`config.mk`:
```
export PLATFORM = asap7
export DESIGN_NAME = multicycle_control
export DESIGN_NICKNAME = d
export VERILOG_FILES = /design/src/rtl/multicycle_control.sv
export SDC_FILE = /design/constraint.sdc
export NUM_CORES = 1
export LEC_CHECK = 0
export ABC_CLOCK_PERIOD_IN_PS = 210
export BUFFER_PORTS_ARGS = -buffer_cell BUFx2_ASAP7_75t_R
export CAP_MARGIN = 25
export CORE_AREA = 2.5 2.5 9.3 9.5
export CORNER = TC
export CTS_BUF_LIST = BUFx4_ASAP7_75t_R BUFx8_ASAP7_75t_R
export DETAILED_ROUTE_END_ITERATION = 6
export DIE_AREA = 0 0 11.8 12
export PLACE_DENSITY_LB_ADDON = 0.1
export SKIP_CTS_REPAIR_TIMING = 1
export SLEW_MARGIN = 10
export SYNTH_ARGS = -nofsm -noshare
export SYNTH_HDL_FRONTEND = slang
export SYNTH_SLANG_ARGS = --single-unit
```
`constraint.sdc`:
```
# times in ps, capacitances in fF
create_clock -name CLK -period 210 [get_ports CLK]
set_input_delay 10.5 -clock CLK [delete_from_list [all_inputs] [get_ports CLK]]
set_output_delay 10.5 -clock CLK [all_outputs]
set_load 0.5 [all_outputs]
```
`src/rtl/multicycle_control.sv`:
```
// multicycle_control: LEGv8 multicycle sequencer (fetch/decode/exec/mem/wb, memory-ready stalls, illegal-opcode trap)
// Ports: CLK, Reset_L (sync active-low); Opcode = IR[31:21]; Zero = ALU flag used by CBZ; MemReady = memory access done.
//        SignOp/ALUOp/ALUSrc/Reg2Loc steer the datapath; MemRead/MemWrite/IRWrite/PCWrite/PCSrc/RegWrite/MemToReg are
//        datapath strobes and selects; InstrDone pulses on the last cycle of an instruction; Trap is sticky until reset;
//        State exposes the sequencer state for debug.
module multicycle_control (
    input  logic        CLK,
    input  logic        Reset_L,
    input  logic [10:0] Opcode,
    input  logic        Zero,
    input  logic        MemReady,
    output logic [2:0]  SignOp,
    output logic [3:0]  ALUOp,
    output logic        ALUSrc,
    output logic        Reg2Loc,
    output logic        MemRead,
    output logic        MemWrite,
    output logic        IRWrite,
    output logic        PCWrite,
    output logic        PCSrc,
    output logic        RegWrite,
    output logic        MemToReg,
    output logic        InstrDone,
    output logic        Trap,
    output logic [2:0]  State
);
    typedef enum logic [2:0] {
        FETCH  = 3'b000,
        DECODE = 3'b001,
        EXEC   = 3'b010,
        MEM    = 3'b011,
        WB     = 3'b100,
        TRAP   = 3'b111
    } state_t;
    typedef enum logic [2:0] {C_R, C_I, C_LD, C_ST, C_B, C_CB, C_MZ} cls_t;

    state_t     state;
    cls_t       cls, dec_cls;
    logic [3:0] op, dec_op;
    logic       dec_ok;
    logic       mem_read, mem_write, ir_write, pc_write, reg_write, done;

    function automatic logic [2:0] fmt(input cls_t c);
        case (c)
            C_LD, C_ST: fmt = 3'b001;
            C_B:        fmt = 3'b010;
            C_CB:       fmt = 3'b011;
            C_MZ:       fmt = 3'b100;
            default:    fmt = 3'b000;
        endcase
    endfunction

    // op carries the EXEC/MEM ALU operation for every class, so MEM can hold it without re-decoding
    always_comb begin
        dec_ok  = 1'b1;
        dec_cls = C_R;
        dec_op  = 4'b0000;
        casez (Opcode)
            11'b10001011000: dec_op = 4'b0010;
            11'b11001011000: dec_op = 4'b0110;
            11'b10001010000: dec_op = 4'b0000;
            11'b10101010000: dec_op = 4'b0001;
            11'b1001000100?: begin dec_cls = C_I;  dec_op = 4'b0010; end
            11'b1101000100?: begin dec_cls = C_I;  dec_op = 4'b0110; end
            11'b11111000010: begin dec_cls = C_LD; dec_op = 4'b0010; end
            11'b11111000000: begin dec_cls = C_ST; dec_op = 4'b0010; end
            11'b000101?????: dec_cls = C_B;
            11'b10110100???: begin dec_cls = C_CB; dec_op = 4'b0111; end
            11'b110100101??: begin dec_cls = C_MZ; dec_op = 4'b0111; end
            default:         dec_ok = 1'b0;
        endcase
    end

    always_ff @(posedge CLK) begin
        if (!Reset_L) begin
            state <= FETCH;
            cls   <= C_R;
            op    <= 4'b0000;
        end else begin
            case (state)
                FETCH:  if (MemReady) state <= DECODE;
                DECODE: begin
                    state <= dec_ok ? EXEC : TRAP;
                    if (dec_ok) begin
                        cls <= dec_cls;
                        op  <= dec_op;
                    end
                end
                EXEC:   state <= (cls == C_B || cls == C_CB) ? FETCH : (cls == C_LD || cls == C_ST) ? MEM : WB;
                MEM:    if (MemReady) state <= (cls == C_LD) ? WB : FETCH;
                WB:     state <= FETCH;
                default: state <= TRAP;
            endcase
        end
    end

    always_comb begin
        SignOp    = 3'b000;
        ALUOp     = 4'b0000;
        ALUSrc    = 1'b0;
        Reg2Loc   = 1'b0;
        PCSrc     = 1'b0;
        MemToReg  = 1'b0;
        mem_read  = 1'b0;
        mem_write = 1'b0;
        ir_write  = 1'b0;
        pc_write  = 1'b0;
        reg_write = 1'b0;
        done      = 1'b0;
        case (state)
            FETCH: begin
                mem_read = 1'b1;
                ir_write = MemReady;
                pc_write = MemReady;
            end
            DECODE: SignOp = fmt(dec_cls);
            EXEC: begin
                SignOp   = fmt(cls);
                ALUOp    = op;
                ALUSrc   = cls inside {C_I, C_LD, C_ST, C_MZ};
                Reg2Loc  = cls inside {C_ST, C_CB};
                pc_write = cls == C_B || (cls == C_CB && Zero);
                PCSrc    = cls == C_B || (cls == C_CB && Zero);
                done     = cls inside {C_B, C_CB};
            end
            MEM: begin
                SignOp    = fmt(cls);
                ALUOp     = op;
                mem_read  = cls == C_LD;
                mem_write = cls == C_ST;
                done      = cls == C_ST && MemReady;
            end
            WB: begin
                reg_write = 1'b1;
                MemToReg  = cls == C_LD;
                done      = 1'b1;
            end
            default: ;
        endcase
    end

    // strobes are gated combinationally so nothing fires during the reset cycle itself
    assign MemRead   = Reset_L & mem_read;
    assign MemWrite  = Reset_L & mem_write;
    assign IRWrite   = Reset_L & ir_write;
    assign PCWrite   = Reset_L & pc_write;
    assign RegWrite  = Reset_L & reg_write;
    assign InstrDone = Reset_L & done;
    assign Trap      = state == TRAP;
    assign State     = state;
endmodule

```
Word-level counts from Yosys, hierarchy flattened:

Index checks and enable logic that the tools add are counted.

* register bits after elaboration: 10
* memory bits (read-only): 0
* memories kept: 0
* output and inout port bits: 21
* latch bits: 0
* bits in writable memories: 0

* bitwise logic cells: 6
* mux-type cells: 24
* $lt $le $gt $ge: 0
* multiply operators: 0
* divide/modulo/power cells: 0
* shifts and indexed selects: 0
* $add $sub $neg: 0
* equal/unequal tests: 29
* reductions and logical operators: 19

Operator list (number)
* equality test 11 bit (second input constant): 6
* one-hot mux 3 bit (4 select lines): 3
* equality test 3 bit (second input constant): 8
* equality test 10 bit (second input constant): 2
* equality test 3 x 2 -> 1 bit (second input constant): 6
* two-way mux 3 bit: 6
* one-hot mux 3 bit (6 select lines): 1
* one-hot mux 3 bit (5 select lines): 1
* OR reduction 2 bit: 6
* OR reduction 11 bit: 1
* equality test 9 bit (second input constant): 1
* equality test 8 bit (second input constant): 1
* two-way mux 1 bit: 8
* bitwise AND 1 bit: 6
* equality test 3 x 1 -> 1 bit (second input constant): 2
* equality test 6 x 3 -> 1 bit (second input constant): 1
* one-hot mux 3 bit (2 select lines): 1
* two-way mux 4 bit: 1
* inequality test 2 bit (second input constant): 2
* one-hot mux 1 bit (2 select lines): 2
* AND reduction 2 bit: 2
* nonzero test 2 bit: 2
* nonzero test 4 bit: 1
* OR reduction 4 bit: 1
* other kinds (4): 7

Longest topological paths before layout:

* depth after elaboration: 7
* mapped depth: 7
* gate-level depth less buffers: 6

Least setup slack after synthesis:

OpenSTA, ideal clock, no wires.

* kind: register -> register
* from: register state[1] (netlist: State[1])
* to: register state[2] (netlist: State[2])
* setup slack: -25.9 ps
* buffers on the path: 1
* required time: 192.6 ps
* arrival time: 218.4 ps
* cell stages (with the launch flop): 8
* cell sequence: DFFHQNx1 > BUFx2 > INVx1 > AND2x2 > AND4x1 > AO21x1 > AO221x1 > OA21x2

* longest elaborated chain between the ends: 3
* elaborated cells on any way between the ends: 9
* classes of those cells: eq/ne (6); mux (1); reduce/logical (2)

Ends and longest elaborated chain
* start: declaration: RTL line 37 `state_t state;`
* start signal: assignment: RTL line 83 `state <= dec_ok ? EXEC : TRAP;`
* start signal: assignment: RTL line 89 `EXEC: state <= (cls == C_B || cls == C_CB) ? FETCH : (cls == C_LD || cls == C_ST) ? MEM : WB;`
* start signal: assignment: RTL line 90 `MEM: if (MemReady) state <= (cls == C_LD) ? WB : FETCH;`
* equality test 3 x 2 -> 1 bit / logical NOT 3 bit (equally long branches): RTL line 80 `case (state)`
* inequality test 2 bit (no source line)
* AND reduction 2 bit (no source line)

Parallel ways exist; a longest one is shown, timed or not.
A chain may end at the register's enable or synchronous reset.

Worst setup path after layout:

* from: register state[2] (netlist: State[2])
* to: output PCWrite

* longest elaborated chain between the ends: 3
* elaborated cells on any way between the ends: 4
* classes of those cells: eq/ne (1); mux (1); bitwise (1); reduce/logical (1)

Ends and longest elaborated chain
* equality test 3 x 2 -> 1 bit / logical NOT 3 bit (equally long branches): RTL line 110 `case (state)`
* one-hot mux 1 bit (2 select lines) (*): RTL line 110
* bitwise AND 1 bit (*): RTL line 146 `assign PCWrite = Reset_L & pc_write;`
* end: declaration: RTL line 19 `output logic PCWrite,`

Every way passes the cells marked *; elsewhere a longest branch is shown, timed or not.

==> flow_metrics.tcl <==
set metrics [dict create \
    number_of_cts_inserted_buffers 3 \
    yosysTopAreaCell "DFFHQNx1" \
    top_reg_cell_synth "DFFHQNx1" \
    dpl.hpwl_um 390 \
    wire_per_inst_um 1.70 \
    finish.net_count 238 \
    post_detailed_route_drc_marker_count 0 \
    yosys-top-cells-count "INVx1, AND2x2, AO21x1, OA21x2" \
    yosys_register_bits 9 \
    post_synth_and_or_nand_nor_area_fraction 0.423 \
    switching_share 0.323 \
    postSynthNetCount 156 \
    maxSlewHeadroom 0.857 \
    num_antenna_cells 0 \
    cp.required_ps 200 \
    vdd_drop_max_mv 2.79 \
    synth_largest_type_area_fraction 0.170 \
    synth.top_cells.by_area "DFFHQNx1, OA21x2, AND2x2, OA211x2, AO21x1" \
    combinational_family_with_the_most_area_after_synthesis "simple AND/OR/NAND/NOR gates" \
    timing.critical_path.slowest_stage_cell "DFFHQNx2" \
    grt-ovfl-total 0 \
    initial_utilization 0.339 \
    num_io_pins 36 \
    cts_buffer_depth 2 \
    yosys.cell_types.count 31 \
    crit_path_end_kind "output port" \
    timing_max_transition_violations_final 0 \
    post_synth_xor_area_fraction 0 \
    m4WireLength_um 46 \
    report.final.hold_viol_count 0 \
    seq_power_share 0.218 \
    drt.antenna.violating_nets 0 \
    core_region_area_um2 45.6 \
    first_iter_violations 38 \
    cellPowerDensity_nw_per_um2 11600 \
    internal_power_mw 0.197 \
    run_status "finished with violations" \
    cts.root.buffer_cell "BUFx4" \
    worst-slew-pin-transition_ps 45.6 \
    post-route-period-util 1.19 \
    fin_worst_skew_ps 1.57 \
    grt_pass1_wl_um 696 \
    clock_power_share 0.178 \
    die-height_um 12 \
    drive_above_1_share 0.617 \
    die-width_um 11.8 \
    timing.critical_path.buf_inv 1 \
    synthesis.area_per_instance_um2 0.109 \
    worstPathCellList "AND3x4 -> OA211x2 -> AO21x1 -> BUFx3" \
    p_switching_mw 0.0940 \
    power.combinational.fraction 0.604 \
    synth.cell_area_um2 15.4 \
    tritoncts_clock_tree "done" \
    gp_congestion 0.536 \
    top_signal_layer_used "M5" \
    family_of_cells_with_the_greatest_summed_delay_on_the_critical_path "flip-flops" \
    most_instantiated_library_cell_after_synthesis "INVx1" \
    routedLengthm2_um 174 \
    synth_adder_area_share 0 \
    achievable-frequency_ghz 4.01 \
    p_leak_nw 29.5 \
    final-setup-viol-count 24 \
    setup_slack_ps -39.6 \
    insertion_delay_ps 47 \
    critPathKind "flip-flop to output port" \
    fin_crit_ps 250 \
    placementRows 25 \
    yosys_warnings 1 \
    area_growth_pct 62.0 \
    die_area_um2 142 \
    synth_compound_gate_area_share 0.306 \
    routed-wl-m3_um 226 \
    arrival_ps 239 \
    detail_route.first_pass.iterations 2 \
    maxCapViolCount 0 \
    grt_max_degree 14 \
    grt_setup_unrepaired "yes" \
    route.detailed.vias_per_inst 6.01 \
    groute.usage.overall 0.0367 \
    placed_cell_area_um2 22.1 \
    crit_path_max_fanout 5 \
    clk_pin_slew_worst_paths_ps 15 \
    cts_max_level 1 \
    failed_checks "negative setup slack" \
    hold_slack_ps 11.1 \
    min_path_type "input port to flip-flop" \
    cp-start-kind "flip-flop" \
    numClockSinks 9 \
    fin_area_um2 25.0 \
    number_of_instances_in_the_synthesized_netlist 141 \
    io_buffer_count 34 \
    vias 1636 \
    critPathMaxStageDelay_ps 77 \
    first_global_vias 1488 \
    fraction_of_registers_with_async_set_or_reset_after_synthesis 0 \
    ys_seq_area_frac 0.170 \
    wirelength_um 463 \
]
[logic make-up (layout without fill, tap and decap cells)]
logic type | Yosys count | after routing
and+or+nand+nor | 64 | 64
AOI/OAI and AO/OA | 41 | 41
buffers and inverters | 26 | 107
DFF | 9 | 9
other | 1 | 1
[worst min-delay path, cell delays in order]
cell and delay (ps):
BUFx2 22, OA21x2 25, OA21x2 16
[layout by cell type (no fill, tap or decap), drive strengths merged, types with 2 or more instances in the layout]
cell	count
AND4	5
BUF	88
OA21	10
OA211	8
OR4	5
AOI211	2
NAND2	9
OR2	4
INV	19
OR5	4
AND5	2
AOI221	3
DFFHQN	9
AOI21	2
AO21	12
AO32	3
NOR3	2
OR3	6
NOR2	7
AND3	9
AND2	11
[sequential cells by signal (all words and copies together) (netlist names)]
register / cells
op: 3
State: 3
cls: 3
[area by class of cell]
| cell class | instances | area, um^2 |
|---|---|---|
| Fill cell | 268 | 20.6 |
| Inverter | 19 | 0.948 |
| Tie cell | 1 | 0.0437 |
| Sequential cell | 9 | 2.64 |
| Clock buffer | 4 | 0.408 |
| Multi-Input combinational cell | 105 | 11.8 |
| Tap cell | 50 | 1.46 |
| Timing Repair Buffer | 84 | 7.71 |
[metal layers]
layer | GRT usage | vias to the layer above
M1 | - | 674
M2 | 0.0764 | 865
M3 | 0.0723 | 78
M4 | 0.0219 | 19
M5 | 0.00757 | 0
M6 | 0 | 0
M7 | 0 | -
[metrics by stage]
stage / worst slack [ps] / util / setup TNS, ps / std cells / power [mW]
6_report: -39.6 / 0.548 / -553 / 272 / 0.291
5_1_grt: -47.4 / 0.548 / -683 / 272 / 0.300
4_1_cts: -56.7 / 0.493 / -525 / 256 / 0.248
3_5_place_dp: -26.7 / 0.484 / -178 / 252 / 0.197
3_3_place_gp: -23.9 / 0.484 / -158 / 252 / 0.197
2_1_floorplan: -3.16 / - / -4.94 / 141 / 0.155
[power groups by stage]
| stage | logic (mW) | clock network [mW] | registers [mW] |
|---|---|---|---|
| after detailed placement | 0.133 | 0 | 0.0637 |
| after floorplan | 0.0922 | 0 | 0.0626 |
| after CTS | 0.134 | 0.0527 | 0.0621 |
| after global placement | 0.133 | 0 | 0.0636 |
| after global routing | 0.183 | 0.0537 | 0.0634 |
| final | 0.176 | 0.0518 | 0.0633 |
[final timing paths]
check | startpoint | to | slack [ps] | cells after the start
worst max-delay path | State[2]$_SDFFE_PN0P_ | PCWrite | -40 | 4
worst min-delay path | MemReady | State[2]$_SDFFE_PN0P_ | 11 | 3
worst max register to register | State[1]$_SDFFE_PN0P_ | op[1]$_SDFFE_PN0P_ | -34 | 8
worst min register to register | op[0]$_SDFFE_PN0P_ | op[0]$_SDFFE_PN0P_ | 65 | 1
Note: power is estimated with default switching activity, not from simulation.
